<file path="src/rtl/lfsr_pkg.sv">
// rtl/lfsr_pkg.sv - shared state encoding and default constants for the LFSR generator
package lfsr_pkg;

  typedef enum logic [1:0] {
    IDLE = 2'd0,
    RUN  = 2'd1,
    DONE = 2'd2
  } lfsr_state_e;

  localparam logic [7:0] LFSR_TAPS_8 = 8'h97;
  localparam logic [7:0] LFSR_SEED_8 = 8'h01;

endpackage

</file>
<file path="src/rtl/lfsr_step.sv">
// rtl/lfsr_step.sv - one combinational Fibonacci LFSR step
module lfsr_step #(
  parameter int               WIDTH = 8,
  parameter logic [WIDTH-1:0] TAPS  = WIDTH'(8'h97)
)(
  input  logic [WIDTH-1:0] lfsr_i,
  output logic [WIDTH-1:0] lfsr_next_o
);

  logic fb;

  // Feedback is the parity of the tapped bits, shifted in at the LSB
  always_comb begin
    fb          = ^(lfsr_i & TAPS);
    lfsr_next_o = {lfsr_i[WIDTH-2:0], fb};
  end

endmodule

</file>
<file path="src/rtl/lfsr_multistep_gen.sv">
// rtl/lfsr_multistep_gen.sv - request-driven multi-step LFSR generator with reseed and re-arm
module lfsr_multistep_gen
  import lfsr_pkg::*;
#(
  parameter int               WIDTH        = 8,
  parameter logic [WIDTH-1:0] TAPS         = WIDTH'(LFSR_TAPS_8),
  parameter logic [WIDTH-1:0] DEFAULT_SEED = WIDTH'(LFSR_SEED_8),
  parameter int               STEP_W       = 4
)(
  input  logic              clk,
  input  logic              rst,
  input  logic              req,
  input  logic [STEP_W-1:0] n_steps,
  input  logic              seed_load,
  input  logic [WIDTH-1:0]  seed,
  output logic              busy,
  output logic              done,
  output logic [WIDTH-1:0]  generated_number
);

  lfsr_state_e       state_q, state_d;
  logic [WIDTH-1:0]  lfsr_q, lfsr_d;
  logic [WIDTH-1:0]  lfsr_next;
  logic [WIDTH-1:0]  gen_q, gen_d;
  logic [WIDTH-1:0]  seed_fixed;
  logic [STEP_W-1:0] cnt_q, cnt_d;
  logic              busy_q, busy_d;
  logic              done_q, done_d;
  logic              armed_q, armed_d;

  lfsr_step #(
    .WIDTH (WIDTH),
    .TAPS  (TAPS)
  ) u_step (
    .lfsr_i      (lfsr_q),
    .lfsr_next_o (lfsr_next)
  );

  // A zero seed would lock the register at zero, so it is replaced by the default
  always_comb begin
    seed_fixed = (seed == '0) ? DEFAULT_SEED : seed;
  end

  // Next-state logic: accept in IDLE, shift cnt times in RUN, publish in DONE
  always_comb begin
    state_d = state_q;
    lfsr_d  = lfsr_q;
    gen_d   = gen_q;
    cnt_d   = cnt_q;
    busy_d  = busy_q;
    done_d  = 1'b0;
    armed_d = armed_q;

    case (state_q)
      IDLE: begin
        if (seed_load) begin
          lfsr_d = seed_fixed;
        end else if (req && armed_q) begin
          cnt_d   = (n_steps == '0) ? STEP_W'(1) : n_steps;
          busy_d  = 1'b1;
          armed_d = 1'b0;
          state_d = RUN;
        end
      end
      RUN: begin
        lfsr_d = lfsr_next;
        cnt_d  = cnt_q - STEP_W'(1);
        if (cnt_q == STEP_W'(1)) begin
          state_d = DONE;
        end
      end
      DONE: begin
        gen_d   = lfsr_q;
        done_d  = 1'b1;
        busy_d  = 1'b0;
        state_d = IDLE;
      end
      default: begin
        busy_d  = 1'b0;
        state_d = IDLE;
      end
    endcase

    // A low request re-arms from any state so the next assertion yields one result
    if (!req) begin
      armed_d = 1'b1;
    end
  end

  // State registers; reset reloads the seed and discards any run in flight
  always_ff @(posedge clk) begin
    if (!rst) begin
      state_q <= IDLE;
      lfsr_q  <= seed_fixed;
      gen_q   <= '0;
      cnt_q   <= '0;
      busy_q  <= 1'b0;
      done_q  <= 1'b0;
      armed_q <= 1'b1;
    end else begin
      state_q <= state_d;
      lfsr_q  <= lfsr_d;
      gen_q   <= gen_d;
      cnt_q   <= cnt_d;
      busy_q  <= busy_d;
      done_q  <= done_d;
      armed_q <= armed_d;
    end
  end

  assign busy             = busy_q;
  assign done             = done_q;
  assign generated_number = gen_q;

endmodule

</file>
<file path="config.mk">
export PLATFORM = asap7
export DESIGN_NAME = lfsr_multistep_gen
export DESIGN_NICKNAME = d
export VERILOG_FILES = /design/src/rtl/lfsr_pkg.sv /design/src/rtl/lfsr_step.sv /design/src/rtl/lfsr_multistep_gen.sv
export SDC_FILE = /design/constraint.sdc
export NUM_CORES = 1
export LEC_CHECK = 0
export BUFFER_PORTS_ARGS = -buffer_cell BUFx2_ASAP7_75t_R
export CORE_ASPECT_RATIO = 1.75
export CORE_MARGIN = 1
export CORE_UTILIZATION = 45
export CORNER = BC
export DETAILED_ROUTE_END_ITERATION = 10
export GPL_TIMING_DRIVEN = 0
export PLACE_DENSITY = 0.66
export SLEW_MARGIN = 10
export SYNTH_ARGS = -nofsm -noshare
export SYNTH_HDL_FRONTEND = slang
export SYNTH_HIERARCHICAL = 1
export SYNTH_MINIMUM_KEEP_SIZE = 0
export SYNTH_SLANG_ARGS = --single-unit
</file>
<file path="constraint.sdc">
# times in ps, capacitances in fF
create_clock -name clk -period 180 [get_ports clk]
set_input_delay 18 -clock clk [delete_from_list [all_inputs] [get_ports clk]]
set_output_delay 18 -clock clk [all_outputs]
set_load 1 [all_outputs]
</file>
* Word-level counts from Yosys, hierarchy flattened *
Cells that the tools add are included.

storage, ports and cells
  logic and storage cells = 46
  flip-flop bits (word level) = 25
  input port bits = 16
  output and inout port bits = 10

operators by class
  $add $sub $neg = 1
  eq/ne operators = 8
  multiplexer cells = 16
  bitwise gates (word level) = 2
  reductions and logical operators = 12

operators by type and width
  kind                 number
  $mux 8               3
  $pmux 8 s2           1
  $mux 4               3
  $reduce_and 3->1     4
  $logic_not 8->1      1
  $pmux 4 s2           1
  $reduce_xor 8->1     1
  $mux 2               3
  $ne 2x2->1 const B   3
  $eq 4x1->1 const B   1
  $logic_not 4->1      1
  $pmux 2 s2           1
  $reduce_and 2->1     2
  $sub 4x1->4 const B  1
  $mux 1               3
  $ne 3x1->1 const B   1
  $ne 3x3->1 const B   1
  $eq 2x1->1 const B   1
  $eq 2x2->1 const B   1
  $logic_not 2->1      1
  $not 1->1            2
  $pmux 1 s2           1
  $reduce_bool 2->1    1
  $logic_and 1x1->1    1

* Depth between registers and ports, before layout *
Gate-level depths: netlist of run 1.

  word-level depth = 5
  mapped depth = 8
  mapped depth without buffers = 7

* Hierarchy *
Netlist of run 1, hierarchy kept.

by module, submodules not included
  module              seq. area each (um^2)  area an instance (um^2)  times used  cells an instance
  lfsr_multistep_gen  7.290                  18.298                   1           148
  lfsr_step           0.000                  1.254                    1           12

* Least setup slack after synthesis of run 1 *
No wires, ideal clock.

  kind = reg2reg
  start = reg lfsr_q[2]
  end = reg lfsr_q[0]
  library setup time = 14.0 ps
  stages on the path, launching flop included = 9
  clock period less this slack = 162.7 ps
  slack = 17.3 ps
  path buffers = 1
  arrival = 148.8 ps
  required time = 166.0 ps
  cell sequence = DFFHQNx1 -> INVx1 -> XNOR2x2 -> XNOR2x1 -> XNOR2x1 -> BUFx2 -> AO21x1 -> AOI21x1 -> OAI22x1

on the way
  longest elaborated chain between the ends = 3

RTL lines
  item                    RTL line                   text
  start, declared         lfsr_multistep_gen.sv:22   logic [WIDTH-1:0] lfsr_q, lfsr_d;
  start signal, assigned  lfsr_multistep_gen.sv:94   lfsr_q <= seed_fixed;
  start signal, assigned  lfsr_multistep_gen.sv:102  lfsr_q <= lfsr_d;
  $reduce_xor 8->1        lfsr_step.sv:14            fb = ^(lfsr_i & TAPS);
  named net u_step.fb     lfsr_step.sv:10            logic fb;
  $pmux 8 s2              lfsr_multistep_gen.sv:54   case (state_q)
  $mux 8                  lfsr_multistep_gen.sv:92   if (!rst) begin

The timed path passes the listed nets, and every way through them passes these cells.
A chain may end at the register's enable or synchronous reset.

* Worst setup path after layout of run 1 *
  start = reg lfsr_q[1]
  end = reg lfsr_q[0]

The elaborated chain is that of the path after synthesis.

==> results of run 1 <==
[critical path, cell delays in order, from the launching register on]
cell      delay (ps)
DFFHQNx1          39
INVx1             16
XNOR2x2           25
XNOR2x1           17
XNOR2x1           16
BUFx2             15
AO21x1            14
AOI21x1            9
OAI22x1           13
[registers in the layout (all words and copies together), names as in the netlist]
signal            flops
generated_number      8
state_q               2
armed_q               1
lfsr_q                8
cnt_q                 4
done                  1
busy                  1
[layer usage]
layer	vias to the layer above	global-route usage (%)	share of wire [%]
M2	792	10.77	31
M7	-	0	0
M1	609	-	-
M3	58	16.99	58
M4	21	2.102	6.1
M6	0	0	0
M5	0	2.764	4.6
[path summary, 6_finish.rpt]
check / cells past startpoint / end / slack (ps)
max: 8 / lfsr_q[0] / 6
min: 3 / armed_q / 2
max reg2reg: 8 / lfsr_q[0] / 6
min reg2reg: 1 / lfsr_q[0] / 38
[metrics by stage]
step | utilization [%] | hold slack, ps
finish | 57.07 | 2.154
global route | 57.07 | 2.016
CTS | 57.07 | 2.225
detailed placement | 56.36 | 36.70
global placement | 56.36 | 35.29
floorplan | - | 25.99
[layout make-up]
class,instances,share of cell area [%]
repair buffers,25,7.764
multi-input cells,88,41.06
plain buffers,17,5.466
flip-flops and latches,25,31.06
inverters,30,5.714
clock buffers,4,1.242
well taps,62,7.702
[power groups by stage]
stage          combinational, W  clock (W)  sequential [W]
6_report               0.000226  0.0000945        0.000261
5_1_grt                0.000233  0.0000986        0.000263
4_1_cts                0.000224  0.0000943        0.000261
3_5_place_dp           0.000224          0        0.000269
3_3_place_gp           0.000222          0        0.000269
2_1_floorplan          0.000194          0        0.000267
[placed cells by master (no fill, tap or decap)]
cell | Yosys | layout
BUFx2 | 14 | 43
INVx1 | 29 | 29
DFFHQNx1 | 25 | 25
AO21x1 | 14 | 14
OA211x2 | 12 | 12
AND4x1 | 12 | 12
OA21x2 | 11 | 11
AND3x1 | 7 | 7
AO221x1 | 7 | 7
NAND2x1 | 3 | 3
OR3x1 | 3 | 3
BUFx3 | 3 | 3
AOI21x1 | 3 | 3
AO32x1 | 2 | 2
OR4x1 | 2 | 2
AND2x2 | 2 | 2
XNOR2x2 | 2 | 2
XNOR2x1 | 2 | 2
INVx3 | 1 | 1
AO31x2 | 1 | 1
NOR2x1 | 1 | 1
AO21x2 | 1 | 1
NAND2x2 | 1 | 1
OAI22x1 | 1 | 1
NAND3x1 | 1 | 1
[cells by family (layout without fill, tap and decap cells)]
family,after synthesis,count (layout),synth area share [%]
simple gates,32,32,16.03
compound gates,52,52,29.83
xor+xnor,4,4,3.430
flops,25,25,37.29
buf+inv,47,76,13.42
==> flow_metrics.py, run 1 <==
metrics = {
    "timing": {
        "fmax_mhz": 5753,
        "tightestPinTransition_ps": 41.60,
        "min_period_ps": 173.8,
        "slew_viol_final": 0,
        "setup_viol": 0,
        "fin_crit_sh_pct": 96.56,
        "rsz0062_at_grt": "no",
        "skew_ps": 4.283,
        "maxSlewHeadroom_pct": 87.00,
        "setup_ws_ps": 6.191,
        "finalHoldViolCount": 0,
        "tns_ps": 0,
    },
    "global_routing": {
        "grt_overflow_total": 0,
        "grt_use_total_pct": 6.849,
        "grt_pass1_vias": 1552,
        "grt_start_max_net_pins": 14,
        "grt_first_pass_wirelength_um": 654,
    },
    "floorplanning": {
        "core-area_um2": 41.13,
        "io_pins": 26,
        "die_height_um": 10.72,
        "start_util_pct": 47.54,
        "fp.dieW_um": 6.982,
        "num_rows": 31,
        "die_area_um2": 74.84,
    },
    "pwr": {
        "sw_frac_of_total_pct": 32.06,
        "power.net_switching_w": 0.0001864,
        "power_w": 0.0005813,
        "p_seq_share_pct": 44.9,
        "pwr-share-clk_pct": 16.3,
        "comb_power_share_pct": 38.8,
        "p_int_w": 0.0003949,
        "p_leak_nw": 13.71,
        "vdd_drop_max_v": 0.008515,
        "p_per_area_nw_per_um2": 24760,
    },
    "synth": {
        "synth_seq_cells": 25,
        "yosysWarnings": 33,
        "synth_nets": 176,
        "syn_area_per_cell_um2": 0.1222,
        "syn_area_um2": 19.55,
        "synthDistinctLibCells": 25,
        "async_reset_ff_share_pct": 0,
        "synth_seq_area_share_pct": 37.29,
        "synthMostInstantiatedCell": "INVx1",
        "yosysTopAreaCellShare_pct": 37.29,
        "ys_top_cells_by_count": "INVx1 (29), DFFHQNx1 (25), AO21x1 (14), BUFx2 (14)",
        "synth_top_cell_by_area": "DFFHQNx1",
        "synthCells": 160,
        "ys.flop_type": "DFFHQNx1",
        "synthTopCellsByArea": "DFFHQNx1 (37%), OA211x2 (7.2%), INVx1 (6.5%), AND4x1 (6.3%), AO21x1 (6.3%)",
    },
    "clock_tree": {
        "clk_path_buf_depth": 2,
        "cts_resized": 0,
        "root_buffer": "BUFx2",
        "cts_buffers": 3,
        "cts_tree": "done",
        "clock-sinks": 25,
        "cts_max_level": 1,
        "cts_hold_buf": 0,
        "clock_latency_ps": 38,
        "post-cts-setup-buffer-count": 0,
        "clkTransAtPathRegs_ps": 32,
    },
    "layout": {
        "final_area_um2": 23.47,
        "regArea_um2": 7.290,
        "nets": 206,
        "fillers": 247,
        "synthToLayoutAreaGrowth_pct": 20.06,
        "multi_input_area_um2": 9.637,
        "diodes": 0,
        "layout-drive-gt1-share_pct": 40.74,
        "stdcell_count": 251,
    },
    "detailed_routing": {
        "drt_pre_antenna_iters": 3,
        "viasPerCell": 5.896,
        "post_drt_wl_per_cell_um": 1.641,
        "m4_wirelength_um": 25,
        "drc": 0,
        "drt_first_iter_violations": 56,
        "drtAntennaViolNets": 0,
        "routed-via-count": 1480,
        "wl_m3_um": 240,
        "drt-total-wl_um": 412,
        "drt-m2-wl_um": 127,
    },
    "place": {
        "io_buffers": 25,
        "dp_slack_ps": 9.740,
        "dp_cells": 247,
        "dp_hpwl_um": 327.6,
        "placed_cell_area_um2": 23.18,
        "gp_congestion": 0.5124,
    },
    "worst_setup_path": {
        "cp-startpoint": "lfsr_q[1]",
        "worstPathArrival_ps": 203,
        "required_ps": 210,
        "cp-end-kind": "flip-flop",
        "path_max_fanout": 4,
        "crit_type": "reg2reg",
        "cp-start-kind": "flip-flop",
        "r2r_start": "lfsr_q[1]",
    },
    "worst_hold_path": {
        "min-delay-start": "req",
        "hold_class": "in2reg",
    },
    "run_status": {
        "status": "finished clean",
    },
    "run": {
        "cap_viol_max_count": 0,
    },
}
No activity file was read; power rests on OpenSTA's default activity.
==> run 2: changes to the inputs <==
- clock period: 180 -> 170 ps (I/O delays scaled with it)
==> flow_metrics.py, run 2 (same netlist as run 1, synthesis figures left out) <==
metrics = {
    "run_status": {
        "status": "finished clean",
    },
    "floorplanning": {
        "io_pins": 26,
        "core-area_um2": 41.13,
        "fp.dieW_um": 6.982,
        "num_rows": 31,
        "die_height_um": 10.72,
        "start_util_pct": 47.54,
        "die_area_um2": 74.84,
    },
    "global_routing": {
        "grt_start_max_net_pins": 14,
        "grt_first_pass_wirelength_um": 662,
        "grt_overflow_total": 0,
        "grt_use_total_pct": 6.974,
        "grt_pass1_vias": 1560,
    },
    "timing": {
        "slew_viol_final": 0,
        "min_period_ps": 159.1,
        "fin_crit_sh_pct": 93.62,
        "skew_ps": 4.161,
        "setup_viol": 0,
        "tightestPinTransition_ps": 41.59,
        "fmax_mhz": 6283,
        "finalHoldViolCount": 0,
        "maxSlewHeadroom_pct": 87.00,
        "hold_ws_ps": 1.149,
        "rsz0062_at_grt": "no",
    },
    "detailed_routing": {
        "drt_pre_antenna_iters": 3,
        "drt-total-wl_um": 419,
        "routed-via-count": 1504,
        "drc": 0,
        "drtAntennaViolNets": 0,
        "drt_first_iter_violations": 72,
        "viasPerCell": 5.875,
        "post_drt_wl_per_cell_um": 1.637,
    },
    "worst_setup_path": {
        "path_max_fanout": 10,
        "cp-start-kind": "flip-flop",
        "cp-end-kind": "flip-flop",
        "worstPathArrival_ps": 188,
        "crit_type": "reg2reg",
        "rr_worst_depth": 4,
        "required_ps": 199,
    },
    "clock_tree": {
        "cts_buffers": 3,
        "clk_path_buf_depth": 2,
        "clkTransAtPathRegs_ps": 32,
        "cts_hold_buf": 0,
        "cts_max_level": 1,
        "root_buffer": "BUFx2",
        "cts_tree": "done",
        "clock_latency_ps": 38,
        "clock-sinks": 25,
    },
    "layout": {
        "nets": 211,
        "fillers": 251,
        "synthToLayoutAreaGrowth_pct": 22.74,
        "mostFrequentLayoutCells": "BUFx2 (42), INVx1 (25), DFFHQNx1 (24)",
        "layout-drive-gt1-share_pct": 44.85,
        "diodes": 0,
        "final_area_um2": 24.00,
        "final_common_cell": "BUFx2",
    },
    "place": {
        "dp_hpwl_um": 327.6,
        "placed_cell_area_um2": 23.18,
        "io_buffers": 25,
        "gp_congestion": 0.5124,
    },
    "pwr": {
        "vdd_drop_max_v": 0.008972,
        "p_leak_nw": 14.18,
        "p_per_area_nw_per_um2": 26000,
    },
    "worst_hold_path": {
        "hold_class": "in2reg",
        "hold_depth": 3,
    },
    "run": {
        "cap_viol_max_count": 0,
    },
}
-- run 2: changes by cell type in the layout (fill, tap and decap cells not counted) --
cell / change
BUFx3: +6
INVx1: -4
INVx2: +4
BUFx2: -1
DFFHQNx1: -1
DFFHQNx2: +1
-- run 2: power by group --
part	internal (W)	leakage [nW]	total [W]	switching, W
Sequential	0.000260	4.00	0.000278	0.0000177
Clock	0.0000317	0.174	0.0000998	0.0000681
Combinational	0.000132	10.0	0.000246	0.000114
-- run 2: final timing paths --
check	end	slack (ps)	startpoint
min reg2reg	lfsr_q[0]	38	lfsr_q[0]
max reg2reg	generated_number[7]	11	state_q[1]
min	armed_q	1	req
max	generated_number[7]	11	state_q[1]
-- run 2: worst max-delay path: stages, from the launching register on --
cell	delay [ps]
DFFHQNx2	54
INVx1	14
BUFx2	26
NAND2x1	28
OA211x2	26
-- run 2: layout make-up --
type	count	area, um2	share of cell area [%]
sequential	25	7.305	30.44
tap	62	1.808	7.533
timing repair buffer	31	2.347	9.781
clock buffer	4	0.2916	1.215
inverter	30	1.400	5.832
buffer	16	1.210	5.043
multi-input combinational	88	9.637	40.16
-- run 2: timing repair --
action | in CTS | in global routing
gates resized for setup | 4 | 1
pin swaps | 0 | 3
setup buffers | 3 | 3
setup endpoints to repair | 1 | 5
-- run 2: metal layers --
metal | up-vias | wire length [um] | global-route usage (%)
M7 | - | 0 | 0
M6 | 0 | 0 | 0
M4 | 15 | 28 | 2.102
M3 | 65 | 245 | 17.36
M1 | 619 | - | -
M5 | 0 | 18 | 2.764
M2 | 805 | 127 | 10.97
-- run 2: metrics by stage --
stage / total power (W) / setup TNS, ps / util [%] / std cells / setup WS, ps
final: 0.0006241 / 0 / 58.35 / 256 / 10.85
after floorplan: 0.0004874 / 0 / - / 160 / 7.259
after CTS: 0.0006242 / 0 / 57.85 / 254 / 0.2585
after global placement: 0.0005191 / 0 / 56.36 / 247 / 0.5366
after global routing: 0.0006391 / 0 / 58.35 / 256 / 4.755
after detailed placement: 0.0005220 / -0.2601 / 56.36 / 247 / -0.2601
==> run 3: changes to the inputs <==
- CORE_ASPECT_RATIO: 1.75 -> 1.2
- clock period: 170 -> 150 ps (I/O delays scaled with it)
==> flow_metrics.py, run 3 (same netlist as run 1, synthesis figures left out) <==
metrics = {
    "place": {
        "gp_congestion": 0.4912,
        "dp_hpwl_um": 295.2,
        "io_buffers": 25,
        "placed_cell_area_um2": 22.95,
    },
    "timing": {
        "finalHoldViolCount": 0,
        "setup_viol": 1,
        "min_period_ps": 151.3,
        "setup_ws_ps": -1.328,
        "fin_crit_sh_pct": 100.9,
        "maxSlewHeadroom_pct": 88.00,
        "slew_viol_final": 0,
        "tns_ps": -1.328,
        "fmax_mhz": 6608,
        "skew_ps": 3.274,
        "tightestPinTransition_ps": 38.39,
        "rsz0062_at_grt": "yes",
    },
    "floorplanning": {
        "core-area_um2": 41.70,
        "die_area_um2": 73.92,
        "start_util_pct": 46.89,
        "io_pins": 26,
        "die_height_um": 9.220,
        "num_rows": 26,
        "fp.dieW_um": 8.017,
    },
    "clock_tree": {
        "cts_buffers": 3,
        "cts_tree": "done",
        "clk_path_buf_depth": 2,
        "clkTransAtPathRegs_ps": 32,
        "root_buffer": "BUFx2",
        "cts_max_level": 1,
        "clock-sinks": 25,
        "clock_latency_ps": 37,
    },
    "layout": {
        "final_area_um2": 24.48,
        "finalCoreUtilization_pct": 58.71,
        "fillers": 263,
        "diodes": 0,
        "mostFrequentLayoutCells": "BUFx2 (42), INVx1 (25), DFFHQNx1 (23)",
        "regArea_um2": 7.319,
        "nets": 216,
        "layout-drive-gt1-share_pct": 47.24,
        "synthToLayoutAreaGrowth_pct": 25.20,
        "multi_input_area_um2": 9.696,
        "final_common_cell": "BUFx2",
    },
    "worst_setup_path": {
        "crit_type": "reg2reg",
        "rr_endpoint": "lfsr_q[0]",
        "required_ps": 179,
        "r2r_setup_slack_ps": -1,
        "cp-start-kind": "flip-flop",
        "cp-end-kind": "flip-flop",
        "r2r_start": "lfsr_q[7]",
        "rr_worst_depth": 7,
        "path_max_fanout": 2,
        "worstPathArrival_ps": 181,
    },
    "detailed_routing": {
        "drtAntennaViolNets": 0,
        "drt-total-wl_um": 394,
        "viasPerCell": 6.175,
        "routed-via-count": 1550,
        "drc": 0,
        "post_drt_wl_per_cell_um": 1.570,
        "drt_pre_antenna_iters": 2,
        "drt_first_iter_violations": 19,
    },
    "global_routing": {
        "grt_first_pass_wirelength_um": 644,
        "grt_start_max_net_pins": 15,
        "grt_pass1_vias": 1524,
        "grt_use_total_pct": 6.758,
        "grt_overflow_total": 0,
    },
    "run": {
        "cap_viol_max_count": 0,
    },
    "run_status": {
        "status": "complete, but fails checks",
        "failed_checks": "negative setup slack",
    },
    "worst_hold_path": {
        "hold_class": "in2reg",
        "hold_path_end": "cnt_q[2]",
        "min-delay-start": "n_steps[2]",
        "hold_depth": 3,
    },
    "pwr": {
        "p_leak_nw": 15.22,
        "p_per_area_nw_per_um2": 30960,
        "vdd_drop_max_v": 0.005748,
        "power_w": 0.0007579,
    },
}
==> run 3: report_power, final <==
group,internal (W),switching [W]
Clock,0.0000728,0.0000791
Combinational,0.000160,0.000131
Sequential,0.000296,0.0000190
==> run 3: routing by layer <==
| layer | vias to the layer above | global-route usage, % | routed length, um |
|---|---|---|---|
| M7 | - | 0 | 0 |
| M6 | 0 | 0 | 0 |
| M5 | 0 | 2.582 | 19 |
| M4 | 21 | 1.651 | 25 |
| M3 | 81 | 15.27 | 206 |
| M2 | 819 | 13.02 | 142 |
| M1 | 629 | - | - |
==> run 3: stage by stage <==
step | hold slack, ps | setup slack [ps] | cells
after floorplan | 23.32 | -9.673 | 160
after global placement | 35.19 | -16.77 | 237
after detailed placement | 35.58 | -17.29 | 237
after CTS | 0.6926 | -4.080 | 250
after global routing | 0.7680 | -7.913 | 251
final | 1.117 | -1.328 | 251
==> run 3: critical path, cell delays in order, from the launching register on <==
cell and delay, ps:
DFFHQNx1 42, INVx2 9, XNOR2x2 22, XNOR2x1 17
XNOR2x1 17, AO21x1 15, AOI21x1 8, OAI22x1 12
==> run 3: cell type report <==
| class | instances | area share, % |
|---|---|---|
| multi-input combinational | 88 | 39.61 |
| tap | 52 | 6.194 |
| inverter | 30 | 5.718 |
| buffer | 16 | 5.420 |
| clock buffer | 4 | 1.846 |
| sequential | 25 | 29.90 |
| timing repair buffer | 36 | 11.32 |
==> run 3: how the worst max path moves through the flow <==
| stage | from | endpoint | slack, ps |
|---|---|---|---|
| floorplan | lfsr_q[2] | lfsr_q[0] | -10 |
| CTS | lfsr_q[7] | lfsr_q[0] | -4 |
| detailed placement | lfsr_q[2] | lfsr_q[0] | -17 |
| global route | lfsr_q[2] | lfsr_q[0] | -8 |
| finish | lfsr_q[7] | lfsr_q[0] | -1 |
| global placement | lfsr_q[2] | lfsr_q[0] | -17 |
==> run 3: what timing repair did <==
action	4_1_cts	5_1_grt
setup buffers	9	1
hold buffers	1	0
endpoints found under the setup margin	17	14
pin swaps	5	4
gates resized for setup	7	1
hold endpoints to repair	1	0
